`config.mk`:
```
export PLATFORM = ihp-sg13g2
export DESIGN_NAME = mem_arbiter
export DESIGN_NICKNAME = d
export VERILOG_FILES = /design/src/rtl/mem_arbiter.sv
export SDC_FILE = /design/constraint.sdc
export NUM_CORES = 1
export LEC_CHECK = 0
export BUFFER_PORTS_ARGS = -buffer_cell sg13g2_buf_1
export CORE_MARGIN = 22
export CORE_UTILIZATION = 32
export CTS_BUF_LIST = sg13g2_buf_16
export DETAILED_ROUTE_END_ITERATION = 7
export SLEW_MARGIN = 20
export SYNTH_ARGS = -nofsm -noshare
export SYNTH_HDL_FRONTEND = slang
export SYNTH_SLANG_ARGS = --single-unit
```
`constraint.sdc`:
```
create_clock -name clk -period 1.4 [get_ports clk]
set_input_delay 0.28 -clock clk [delete_from_list [all_inputs] [get_ports clk]]
set_output_delay 0.28 -clock clk [all_outputs]
set_load 0.05 [all_outputs]
```
`src/rtl/mem_arbiter.sv`:
```
`default_nettype none
// mem_arbiter: fetch/data arbiter onto one single-port memory, one transaction in flight.
// Define MEM_ARB_RR_EN for round-robin tie-breaking; otherwise the data port has fixed priority.
module mem_arbiter #(
    parameter int ADDR_W = 32,
    parameter int DATA_W = 32
) (
    input  logic              clk,
    input  logic              rst_n,

    input  logic              if_req_i,
    input  logic [ADDR_W-1:0] if_addr_i,
    output logic              if_gnt_o,
    output logic              if_rvalid_o,
    output logic [DATA_W-1:0] if_rdata_o,

    input  logic              d_req_i,
    input  logic              d_we_i,
    input  logic [1:0]        d_size_i,
    input  logic [ADDR_W-1:0] d_addr_i,
    input  logic [DATA_W-1:0] d_wdata_i,
    output logic              d_gnt_o,
    output logic              d_rvalid_o,
    output logic              d_err_o,
    output logic [DATA_W-1:0] d_rdata_o,

    output logic              mem_req_o,
    output logic              mem_we_o,
    output logic [1:0]        mem_size_o,
    output logic [ADDR_W-1:0] mem_addr_o,
    output logic [DATA_W-1:0] mem_wdata_o,
    input  logic              mem_gnt_i,
    input  logic              mem_rvalid_i,
    input  logic [DATA_W-1:0] mem_rdata_i
);

    localparam logic [1:0] SIZE_HALF = 2'd1;
    localparam logic [1:0] SIZE_WORD = 2'd2;

    typedef enum logic [1:0] {
        IDLE = 2'd0,
        REQ  = 2'd1,
        RSP  = 2'd2,
        ERR  = 2'd3
    } state_e;

    state_e            state;
    state_e            state_next;
    logic [ADDR_W-1:0] addr_q;
    logic              we_q;
    logic [1:0]        size_q;
    logic [DATA_W-1:0] wdata_q;
    logic              owner_d_q;

    logic              grant_any;
    logic              pick_d;
    logic              d_misaligned;

    assign grant_any    = (state == IDLE) && (if_req_i || d_req_i);
    assign d_misaligned = ((d_size_i == SIZE_HALF) && d_addr_i[0]) ||
                          ((d_size_i == SIZE_WORD) && (d_addr_i[1:0] != 2'b00));

`ifdef MEM_ARB_RR_EN
    // Set when the data port won the most recent grant; a tie goes to the other requester.
    logic last_d_q;

    assign pick_d = d_req_i && (!if_req_i || !last_d_q);

    always_ff @(posedge clk) begin
        if (!rst_n) begin
            last_d_q <= 1'b0;
        end else if (grant_any) begin
            last_d_q <= pick_d;
        end
    end
`else
    assign pick_d = d_req_i;
`endif

    always_ff @(posedge clk) begin
        if (!rst_n) begin
            state     <= IDLE;
            addr_q    <= '0;
            we_q      <= 1'b0;
            size_q    <= 2'b00;
            wdata_q   <= '0;
            owner_d_q <= 1'b0;
        end else begin
            state <= state_next;
            if (grant_any) begin
                owner_d_q <= pick_d;
                if (pick_d) begin
                    addr_q  <= d_addr_i;
                    we_q    <= d_we_i;
                    size_q  <= d_size_i;
                    wdata_q <= d_wdata_i;
                end else begin
                    // Fetches are always word reads.
                    addr_q  <= if_addr_i;
                    we_q    <= 1'b0;
                    size_q  <= SIZE_WORD;
                    wdata_q <= '0;
                end
            end
        end
    end

    assign mem_addr_o  = addr_q;
    assign mem_we_o    = we_q;
    assign mem_size_o  = size_q;
    assign mem_wdata_o = wdata_q;

    always_comb begin
        state_next  = state;
        if_gnt_o    = 1'b0;
        d_gnt_o     = 1'b0;
        if_rvalid_o = 1'b0;
        d_rvalid_o  = 1'b0;
        d_err_o     = 1'b0;
        if_rdata_o  = '0;
        d_rdata_o   = '0;
        mem_req_o   = 1'b0;
        // Outputs are squashed while reset is held so nothing leaks before the reset edge.
        if (rst_n) begin
            case (state)
                IDLE: begin
                    if (grant_any) begin
                        if_gnt_o   = !pick_d;
                        d_gnt_o    = pick_d;
                        state_next = (pick_d && d_misaligned) ? ERR : REQ;
                    end
                end
                REQ: begin
                    mem_req_o = 1'b1;
                    if (mem_gnt_i) begin
                        state_next = RSP;
                    end
                end
                RSP: begin
                    if (mem_rvalid_i) begin
                        if (owner_d_q) begin
                            d_rvalid_o = 1'b1;
                            d_rdata_o  = mem_rdata_i;
                        end else begin
                            if_rvalid_o = 1'b1;
                            if_rdata_o  = mem_rdata_i;
                        end
                        state_next = IDLE;
                    end
                end
                ERR: begin
                    d_rvalid_o = 1'b1;
                    d_err_o    = 1'b1;
                    state_next = IDLE;
                end
                default: state_next = IDLE;
            endcase
        end
    end

endmodule
`default_nettype wire

```
# == Yosys cells after proc, flatten, opt, wreduce, memory -nomap -nowiden ==
# Index checks and enable logic that the tools add are counted.
# word_totals
ff_bits,70
output_inout_bits,137
# op_classes
n_eq_ne,8
n_mux,35
n_reduce_logical,10
# ops
cell,count
$mux W32,10
$mux W1,18
$mux W2,5
$pmux W2 S4,1
$eq A2 B2 Y1 const B,3
$ne A2 B2 Y1 const B,3
$eq A2 B1 Y1 const B,2
$logic_and A1 B1 Y1,4
$reduce_and A3 Y1,1
$logic_not A2 Y1,1
$logic_or A1 B1 Y1,2
$pmux W1 S2,1
$reduce_bool A2 Y1,1
$logic_not A1 Y1,1

# == Logic depth before layout (Yosys ltp) ==
# Gate-level depths: netlist of the first run.
# logic_depth
depth_word,7
mapped_depth,6
ltp_nobuf,4

# == Least setup slack after synthesis of the first run ==
# No wires, ideal clock.
# synth_timing
path_kind,in2out
startpoint,in d_req_i
endpoint,out if_gnt_o
arrival_time_ns,1.246
path_slack_ns,-0.126
stages,3
cell_sequence,buf_8 -> buf_1 -> nor4_1
# synth_via
elab_chain_len,5
elab_cells_between_ends,6
cone_classes,mux (3); reduce/logical (3)
# synth_rtl
element,line,rtl
from (decl),17,"input logic d_req_i,"
$logic_or A1 B1 Y1,59,assign grant_any = (state == IDLE) && (if_req_i || d_req_i);
$logic_and A1 B1 Y1,59,
$mux W1 (*),127,if (grant_any) begin
$mux W1 (*),125,case (state)
$mux W1 (*),124,if (rst_n) begin
to (decl),13,"output logic if_gnt_o,"
# Mark *: on every way between the ends. The rest lies on a longest branch, timed or not.

# == Worst setup path in the final report of the first run ==
# layout_timing
startpoint,reg state[0]
endpoint,out if_rdata_o[28]
# layout_via
elab_chain_len,3
# layout_rtl
element,line,rtl
from (decl),47,state_e state;
from (signal assigned),89,state <= state_next;
$eq A2 B2 Y1,125,
$mux W32,125,
$mux W32,124,
to (decl),15,"output logic [DATA_W-1:0] if_rdata_o,"
# No other way between the ends.

==> results of run 1 <==
[timing repair]
action                                 in CTS  in global routing
pin swaps                                   6                 18
endpoints found under the hold margin       0                  0
setup buffers                               5                  6
resized for setup                          10                 22
setup endpoints to repair                  56                 73
[cell usage after synthesis]
cell | n | area (µm²)
and2_1 | 84 | 762
dfrbpq_1 | 70 | 3430
nor2_1 | 51 | 370
nor2b_1 | 33 | 299
nor3_1 | 33 | 299
mux2_1 | 32 | 581
a21o_1 | 20 | 254
a22oi_1 | 16 | 174
buf_1 | 10 | 72.6
buf_8 | 10 | 236
buf_2 | 9 | 81.6
inv_1 | 5 | 27.2
nor2_2 | 4 | 43.5
nand2b_1 | 3 | 27.2
a21oi_1 | 2 | 18.1
o21ai_1 | 2 | 18.1
or2_1 | 2 | 18.1
a221oi_1 | 1 | 14.5
and2_2 | 1 | 10.9
and3_1 | 1 | 12.7
inv_4 | 1 | 10.9
nand2_1 | 1 | 7.26
nand4_1 | 1 | 10.9
nor4_1 | 1 | 10.9
or3_1 | 1 | 12.7
tiehi | 1 | 7.26
xor2_1 | 1 | 14.5
[placed cells by master, fill, tap and decap left out, types with 4 or more instances in the layout]
master / n
buf_1: 245
buf_8: 82
and2_1: 79
tiehi: 70
dfrbpq_1: 69
nor2_1: 51
nor3_1: 33
nor2b_1: 33
mux2_1: 32
buf_16: 21
a21o_1: 20
a22oi_1: 16
inv_1: 15
buf_2: 9
and2_2: 6
nor2_2: 4
[worst max-delay path, cell delays in order, from the launching register on]
cell      delay, ns
dfrbpq_2       0.19
inv_4          0.02
nand4_1        0.09
buf_2          0.11
nor2_2         0.11
buf_8          0.12
buf_8          0.08
and2_1         0.11
buf_8          0.10
[registers in the layout (all words and copies together), names as in the netlist]
name and cells:
mem_addr_o 32, mem_wdata_o 32, mem_size_o 2, state 2, mem_we_o 1, owner_d_q 1
[through the flow]
| stage | hold slack, ns | area, µm² | setup slack (ns) |
|---|---|---|---|
| 2_1_floorplan | 0.364 | 7340 | 0.117 |
| 3_3_place_gp | 0.292 | 10600 | 0.0282 |
| 3_5_place_dp | 0.297 | 10600 | 0.00337 |
| 4_1_cts | 0.222 | 11600 | -0.0174 |
| 5_1_grt | 0.193 | 11800 | -0.173 |
| 6_report | 0.245 | 11800 | -0.0384 |
[layout make-up]
cell class / count / area [µm²] / area share [%]
timing repair buffer: 341 / 3990 / 33.9
sequential: 70 / 3430 / 29.1
multi-input combinational: 290 / 2990 / 25.4
clock buffer: 17 / 771 / 6.54
tie: 70 / 508 / 4.31
clock inverter: 10 / 54.4 / 0.462
inverter: 6 / 38.1 / 0.323
[cells by family (layout without fill, tap and decap cells)]
logic type      after synthesis  count (layout)  share of synthesized area, %
flops                        70              70                          50.3
mux                          32              32                          8.51
other cells                   1              70                         0.106
compound gates               41              41                          7.01
xor+xnor                      1               1                         0.213
simple gates                216             216                          27.6
buf+inv                      35             374                          6.28
[per-layer routing]
| layer | vias to the layer above | track usage, % |
|---|---|---|
| Metal1 | 2110 | - |
| Metal2 | 1712 | 20.5 |
| Metal3 | 52 | 13.0 |
| Metal4 | 4 | 0 |
| Metal5 | - | 0 |
[where the power goes]
| group | switching (mW) | total [mW] | internal, mW |
|---|---|---|---|
| clock network | 0.709 | 2.48 | 1.77 |
| registers | 0.0606 | 3.03 | 2.97 |
| logic | 0.760 | 1.21 | 0.451 |
| total | 1.53 | 6.72 | 5.19 |
[final timing paths]
kind                           to           from  cells past startpoint  slack (ns)
setup / recovery   if_rdata_o[28]       state[0]                      8       -0.04
setup reg to reg   mem_addr_o[10]       state[1]                      8        0.06
hold / removal    mem_wdata_o[27]  d_wdata_i[27]                      3        0.24
hold reg to reg     mem_addr_o[8]  mem_addr_o[8]                      2        0.30
==> summary.txt, run 1 <==
Pwr
  • Leakage: 687 nW
  • Worst vdd ir: 20.8 mV
  • PwrDens: 570 mW/mm²
  • Pwr Total: 6.72 mW

Setup path
  • Max FO, Critical Path: 8
  • CP required: 1.12 ns
  • CP Class: reg -> out
  • Crit start category: register
  • Critical path arrival: 1.16 ns
  • CP Capture Type: output pin

Timing
  • Setup-failing EPs final: 46
  • Final Skew: 0.0166 ns
  • Min Tclk post-route: 1.44 ns
  • Final period util: 103%
  • Maximum clock rate: 695 MHz
  • Max-fanout violation count: 1
  • Max transition margin: 89.7%
  • Least-Margin Pin Slew: 0.259 ns
  • Setup TNS: -0.664 ns
  • Final hold vios: 0
  • Fin worst setup slack: -0.0384 ns
  • RSZ-0062 raised after global routing: yes
  • Slew Limit Fails: 0

Floorplan
  • CORE AREA: 0.0210 mm²
  • Tapcell Cnt: 0
  • DIE AREA: 0.0361 mm²
  • I/O pins: 274
  • DIE HEIGHT: 190 µm
  • Starting Density: 32.6%
  • Rows: 38
  • Chip width: 190 µm

Clock tree
  • CTS tree: built
  • Clk root buf: buf_16
  • Clk sink count: 70
  • Skew-Pair Late Insertion Delay: 0.22 ns
  • CTS Buf Count: 17
  • Clock Tree Buf Depth: 2
  • Reg clk slew, reported paths: 0.02 ns
  • CTS H-tree depth: 4
  • Hold-fix buffers, CTS: 0

Global route
  • Remaining Overflow, GRT: 0
  • Largest net degree at the start of global routing: 17
  • Vias in the first global route: 4,051
  • Antenna violations before repair: 0
  • First-pass GRT wire length: 31.8 mm
  • Overall routing resource usage: 8.15%

Outcome
  • Failing checks: max-fanout violations, negative setup slack
  • Outcome: finished, violations left

Logic synthesis
  • #FFs+latches synth: 70
  • Synthesis Warnings: 1
  • Distinct cells, synth: 27
  • Synthesized area: 0.00682 mm²
  • Syn Area/Cell: 17.2 µm²
  • Post-Syn Instances: 396
  • Sequential element share of the synthesized area: 50.3%

Finish
  • Final core utilization: 56.2%
  • Diodes inserted: 0
  • Finished Layout Cells: 804
  • Share of cells above drive strength 1: 15.9%
  • Layout area overhead: 72.7%
  • Layout net count: 933
  • Fillcell total: 1,154

Job
  • Max-cap violations: 0

Route
  • Vias per inst: 4.82
  • Antenna Nets Post-Route: 0
  • 1st-iter DRT viols: 178
  • Via count: 3,878
  • DR top layer: Metal5
  • Pre-antenna DRT Iters: 4
  • Routed length on Metal4: 256 µm
  • Final WL: 22.3 mm
  • Metal2 wire length: 11.9 mm
  • Drt drc: 0
  • Metal3 wire len: 10.1 mm
  • Routed WL per cell: 27.7 µm

Min path
  • Worst min path class: in -> reg

Placed design
  • Final HPWL DP: 19.5 mm
  • PortBufs: 273
  • Dpl cells: 767
  • GPL Wtd Cong: 0.679
Power figures use the tool's default switching activity.
==> inputs of run 2 (changes only) <==
--- a/config.mk
+++ b/config.mk
@@ -6,6 +6,7 @@
 export NUM_CORES = 1
 export LEC_CHECK = 0
 export BUFFER_PORTS_ARGS = -buffer_cell sg13g2_buf_1
+export CORE_ASPECT_RATIO = 1.1
 export CORE_MARGIN = 22
 export CORE_UTILIZATION = 32
 export CTS_BUF_LIST = sg13g2_buf_16
==> summary.txt, run 2 (synthesized netlist as in run 1, its figures left out) <==
Outcome
  • Outcome: finished, violations left
  • Failing checks: max-fanout violations

Timing
  • Maximum clock rate: 718 MHz (+3.3%)
  • Final period util: 99.5% (-3.3 points)
  • RSZ-0062 raised after global routing: yes
  • Least-Margin Pin Slew: 0.264 ns (+0.00549 ns)
  • Min Tclk post-route: 1.39 ns (-0.0460 ns)
  • Max-fanout violation count: 1 (unchanged)
  • Final Skew: 0.00601 ns (-0.0106 ns)
  • Setup-failing EPs final: 0 (-100%)
  • Fin Hold WS: 0.248 ns (+0.00340 ns)
  • Max transition margin: 89.5% (-0.22 points)
  • Fin worst setup slack: 0.00757 ns (+0.0460 ns)
  • Final hold vios: 0 (unchanged)
  • Slew Limit Fails: 0 (unchanged)

Setup path
  • Crit-path leading delay family: simple AND/OR/NAND/NOR gates
  • Max stage delay on crit path: 0.19 ns (about the same)
  • R2R Setup Slk: 0.16 ns (+0.10 ns)
  • CP required: 1.12 ns (about the same)
  • Critical path arrival: 1.11 ns (-0.05 ns)
  • R2R depth: 7 (-1)
  • Buf+Inv Stages, Crit Path: 4 (-1)
  • Crit path max-delay cell type: dfrbpq_2
  • CP Capture Type: output pin
  • Critical Path, Cell by Cell: inv_4 -> nand4_1 -> nor2_2 -> buf_8 -> buf_16 -> and2_1 -> buf_8
  • CP dominant cell by count: buf_8
  • Max FO, Critical Path: 8 (unchanged)
  • Crit Reg-Reg Endpoint: mem_addr_o[25]
  • Crit start category: register
  • Worst r2r src: state[0]
  • CP Class: reg -> out

Finish
  • Post-route cell area: 0.0117 mm² (-0.63%)
  • Most frequent cells in the layout: buf_1 (236), buf_8 (79), and2_1 (77)
  • Area occupied by registers: 0.00343 mm² (unchanged)
  • Commonest non-fill, non-tap cell in the layout: buf_1
  • Share of cells above drive strength 1: 15.7% (-0.24 points)
  • Layout net count: 920 (-1.4%)
  • Area occupied by multi-input gates: 0.00298 mm² (-0.24%)
  • Fillcell total: 1,148 (-0.52%)
  • Layout area overhead: 71.6%
  • Diodes inserted: 0 (unchanged)

Clock tree
  • CTS H-tree depth: 4 (unchanged)
  • Clk root buf: buf_16
  • CTS Buf Count: 17 (unchanged)
  • Clock Tree Buf Depth: 2 (unchanged)
  • CTS tree: built
  • Skew-Pair Late Insertion Delay: 0.21 ns (about the same)
  • Reg clk slew, reported paths: 0.02 ns (about the same)
  • Hold-fix buffers, CTS: 0 (unchanged)
  • Clk sink count: 70 (unchanged)

Pwr
  • Leakage: 694 nW (+0.97%)
  • Internal power: 5.19 mW (about the same)
  • Worst vdd ir: 13.5 mV (-35%)
  • NetSw: 1.54 mW (+0.51%)
  • PwrDens: 575 mW/mm² (+0.75%)
  • Switching share of total power: 22.8% (+0.091 points)
  • Clock group share of total power: 37.1% (+0.2 points)
  • Comb pwr share: 17.8% (-0.2 points)
  • Sequential power share: 45.1% (about the same)

Route
  • Metal2 wire length: 12.0 mm (+0.80%)
  • Drt drc: 0 (unchanged)
  • 1st-iter DRT viols: 175 (-1.7%)
  • Vias per inst: 4.72 (-2.1%)
  • Metal3 wire len: 9.72 mm (-3.9%)
  • Antenna Nets Post-Route: 0 (unchanged)
  • Routed WL per cell: 27.7 µm (about the same)
  • Routed length on Metal4: 213 µm (-17%)
  • Via count: 3,736 (-3.7%)
  • Pre-antenna DRT Iters: 4 (unchanged)
  • Final WL: 21.9 mm (-1.6%)

Floorplan
  • Starting Density: 32.5% (about the same)
  • Chip width: 183 µm (-3.6%)
  • CORE AREA: 0.0210 mm² (about the same)
  • Tapcell Cnt: 0 (unchanged)
  • DIE AREA: 0.0361 mm² (about the same)
  • DIE HEIGHT: 197 µm (+3.7%)
  • I/O pins: 274 (unchanged)
  • Rows: 40 (+5.3%)

Placed design
  • GPL Wtd Cong: 0.675 (-0.60%)
  • PortBufs: 273 (unchanged)
  • Placed cell area: 0.0106 mm² (-0.39%)
  • Final HPWL DP: 19.1 mm (-2.2%)
  • Post-Place Worst Slack: -0.0324 ns (-0.0357 ns)

Global route
  • Vias in the first global route: 4,151 (+2.5%)
  • First-pass GRT wire length: 32.2 mm (+1.3%)
  • Largest net degree at the start of global routing: 17 (unchanged)
  • Overall routing resource usage: 8.24% (+0.089 points)
  • Antenna violations before repair: 0 (unchanged)
  • Remaining Overflow, GRT: 0 (unchanged)

Min path
  • WHS Endpoint: mem_wdata_o[2]
  • Hold_sp: d_wdata_i[2]
  • Worst min path class: in -> reg
  • Worst Hold Depth: 3 (unchanged)

Job
  • Max-cap violations: 0 (unchanged)
run 2: final cells by class:
class	count	share of cell area (%)
timing repair buffer	328	33.5
sequential	70	29.3
multi-input combinational	290	25.5
clock buffer	17	6.59
tie	70	4.34
clock inverter	10	0.465
inverter	6	0.325
run 2: layer usage:
metal   track usage (%)  vias to the layer above  part of all wire (%)
Metal5                0                        -                     0
Metal4            0.138                        0                  0.97
Metal3             12.9                       40                    44
Metal2             20.8                     1622                    55
Metal1                -                     2074                     -
run 2: power by group through the flow:
stage                     logic (mW)  registers, mW  clock network [mW]
after floorplan                0.462           3.36                   0
after global placement          1.16           3.05                   0
after detailed placement        1.18           3.05                   0
after CTS                       1.20           3.04                2.55
after global routing            1.30           3.05                2.63
final                           1.20           3.03                2.50
run 2: worst max-delay path by stage:
stage | startpoint | to | cells after the start
after floorplan | mem_rvalid_i | if_rdata_o[22] | 4
after global placement | d_req_i | mem_addr_o[25] | 6
after detailed placement | d_req_i | mem_addr_o[25] | 6
after CTS | state[0] | d_rdata_o[12] | 7
after global routing | state[0] | d_rdata_o[20] | 7
final | state[0] | if_rdata_o[31] | 7
run 2: through the flow:
stage | power, mW | instances | setup TNS (ns) | util (%)
after detailed placement | 4.24 | 761 | -0.0506 | 50.5
after global routing | 6.98 | 791 | -5.85 | 55.8
after global placement | 4.21 | 761 | 0 | 50.5
final | 6.73 | 791 | 0 | 55.8
after CTS | 6.78 | 790 | -0.432 | 54.9
after floorplan | 3.82 | 465 | 0 | -
run 2: worst register-to-register path, stage by stage (launching register included):
cell and delay (ns):
dfrbpq_2 0.19, buf_1 0.13, nor2_1 0.10, o21ai_1 0.16, buf_4 0.15, buf_1 0.14
nor2b_1 0.10, nor3_1 0.12
run 2: repair_timing:
item	4_1_cts	5_1_grt
pin swaps	29	4
resized for setup	12	18
endpoints found under the setup margin	59	70
setup buffers	2	1
==> inputs of run 3 (changes only) <==
--- a/config.mk
+++ b/config.mk
@@ -7,7 +7,6 @@
 export LEC_CHECK = 0
 export BUFFER_PORTS_ARGS = -buffer_cell sg13g2_buf_1
 export CORE_ASPECT_RATIO = 1.1
-export CORE_MARGIN = 22
 export CORE_UTILIZATION = 32
 export CTS_BUF_LIST = sg13g2_buf_16
 export DETAILED_ROUTE_END_ITERATION = 7
==> summary.txt, run 3 (synthesized netlist as in run 1, its figures left out) <==
Setup path
  • R2R Setup Slk: 0.13 ns (-0.03 ns)
  • Crit start category: register
  • CP required: 1.12 ns (about the same)
  • Critical path arrival: 1.07 ns (-0.04 ns)
  • CP Class: reg -> out
  • Max FO, Critical Path: 8 (unchanged)
  • CP Capture Type: output pin

Floorplan
  • DIE AREA: 0.0328 mm² (-9.3%)
  • Chip width: 174 µm (-4.9%)
  • Tapcell Cnt: 0 (unchanged)
  • Rows: 40 (unchanged)
  • DIE HEIGHT: 188 µm (-4.6%)
  • I/O pins: 274 (unchanged)
  • Starting Density: 32.5% (unchanged)
  • CORE AREA: 0.0210 mm² (unchanged)

Route
  • 1st-iter DRT viols: 169 (-3.4%)
  • Via count: 3,834 (+2.6%)
  • Vias per inst: 4.80 (+1.7%)
  • Routed WL per cell: 25.6 µm (-7.6%)
  • Final WL: 20.5 mm (-6.7%)
  • Antenna Nets Post-Route: 0 (unchanged)
  • Pre-antenna DRT Iters: 4 (unchanged)
  • Drt drc: 0 (unchanged)

Timing
  • Setup-failing EPs final: 0 (unchanged)
  • Final Skew: 0.00230 ns (-0.00372 ns)
  • Slew Limit Fails: 0 (unchanged)
  • Least-Margin Pin Slew: 0.258 ns (-0.00592 ns)
  • RSZ-0062 raised after global routing: yes
  • Final period util: 96.3% (-3.2 points)
  • Setup TNS: 0 ns (unchanged)
  • Min Tclk post-route: 1.35 ns (-0.0443 ns)
  • Maximum clock rate: 742 MHz (+3.3%)
  • Final hold vios: 0 (unchanged)
  • Max-fanout violation count: 1 (unchanged)
  • Fin worst setup slack: 0.0518 ns (+0.0443 ns)
  • Max transition margin: 89.7% (+0.24 points)

Clock tree
  • Hold-fix buffers, CTS: 0 (unchanged)
  • Skew-Pair Late Insertion Delay: 0.21 ns (about the same)
  • Clock Tree Buf Depth: 2 (unchanged)
  • Clk sink count: 70 (unchanged)
  • CTS tree: built
  • CTS H-tree depth: 4 (unchanged)
  • Reg clk slew, reported paths: 0.02 ns (about the same)
  • CTS Buf Count: 17 (unchanged)
  • Clk root buf: buf_16

Placed design
  • Post-Place Worst Slack: -0.00485 ns (+0.0275 ns)
  • GPL Wtd Cong: 0.613 (-9.1%)
  • Final HPWL DP: 17.7 mm (-6.9%)
  • PortBufs: 273 (unchanged)

Finish
  • Share of cells above drive strength 1: 15.5% (-0.14 points)
  • Layout area overhead: 70.0%
  • Commonest non-fill, non-tap cell in the layout: buf_1
  • Diodes inserted: 0 (unchanged)
  • Layout net count: 927 (+0.76%)
  • Most frequent cells in the layout: buf_1 (240), buf_8 (81), and2_1 (80)

Job
  • Max-cap violations: 0 (unchanged)

Global route
  • Overall routing resource usage: 8.39% (+0.15 points)
  • First-pass GRT wire length: 30.3 mm (-6.0%)
  • Remaining Overflow, GRT: 0 (unchanged)
  • Largest net degree at the start of global routing: 17 (unchanged)
  • Vias in the first global route: 3,993 (-3.8%)
  • Antenna violations before repair: 0 (unchanged)

Pwr
  • Leakage: 694 nW (about the same)
  • Worst vdd ir: 8.82 mV (-35%)
  • PwrDens: 576 mW/mm² (+0.28%)

Outcome
  • Failing checks: max-fanout violations
  • Outcome: finished, violations left

Min path
  • Worst min path class: in -> reg
[run 3: stage by stage]
| stage | hold WS (ns) | cell area [µm²] | power [mW] | std cells | utilization, % |
|---|---|---|---|---|---|
| final | 0.249 | 11600 | 6.68 | 798 | 55.3 |
| after global routing | 0.223 | 11600 | 6.93 | 798 | 55.3 |
| after CTS | 0.224 | 11500 | 6.73 | 795 | 54.7 |
| after detailed placement | 0.291 | 10500 | 4.22 | 765 | 50.3 |
| after global placement | 0.287 | 10500 | 4.19 | 765 | 50.3 |
| after floorplan | 0.364 | 7340 | 3.82 | 465 | - |
[run 3: power breakdown]
part	switching [mW]	total, mW	internal [mW]
combinational	0.740	1.17	0.431
clock	0.707	2.48	1.77
sequential	0.0644	3.04	2.97
[run 3: routing by layer]
metal | routed length, µm | global-route usage [%] | vias up
Metal1 | - | - | 2095
Metal2 | 11100 | 21.5 | 1682
Metal3 | 8940 | 13.0 | 57
Metal4 | 422 | 0 | 0
Metal5 | 0 | 0 | -
[run 3: area by class of cell]
type,count,area (µm²)
Fill cell,1161,9370
Clock inverter,10,54.4
Multi-Input combinational cell,290,2980
Tie cell,70,508
Sequential cell,70,3430
Inverter,6,38.1
Clock buffer,17,771
Timing Repair Buffer,335,3820
[run 3: what timing repair did]
item | 4_1_cts | 5_1_grt
pin swaps | 18 | 18
setup endpoints to repair | 53 | 65
resized for setup | 11 | 15
setup buffers | 3 | 4
cloned | 0 | 0
[run 3: final timing paths]
check,startpoint,to,depth (start not counted)
hold / removal,d_wdata_i[19],mem_wdata_o[19],3
setup / recovery,state[0],if_rdata_o[2],8
setup reg to reg,state[1],mem_addr_o[31],8
hold reg to reg,mem_size_o[1],mem_size_o[1],2
[run 3: critical path, cell delays in order, from the launching register on]
cell      delay, ns
dfrbpq_2       0.19
inv_4          0.03
nand4_1        0.08
buf_2          0.11
nor2_2         0.07
buf_8          0.10
buf_8          0.08
and2_1         0.10
buf_8          0.10
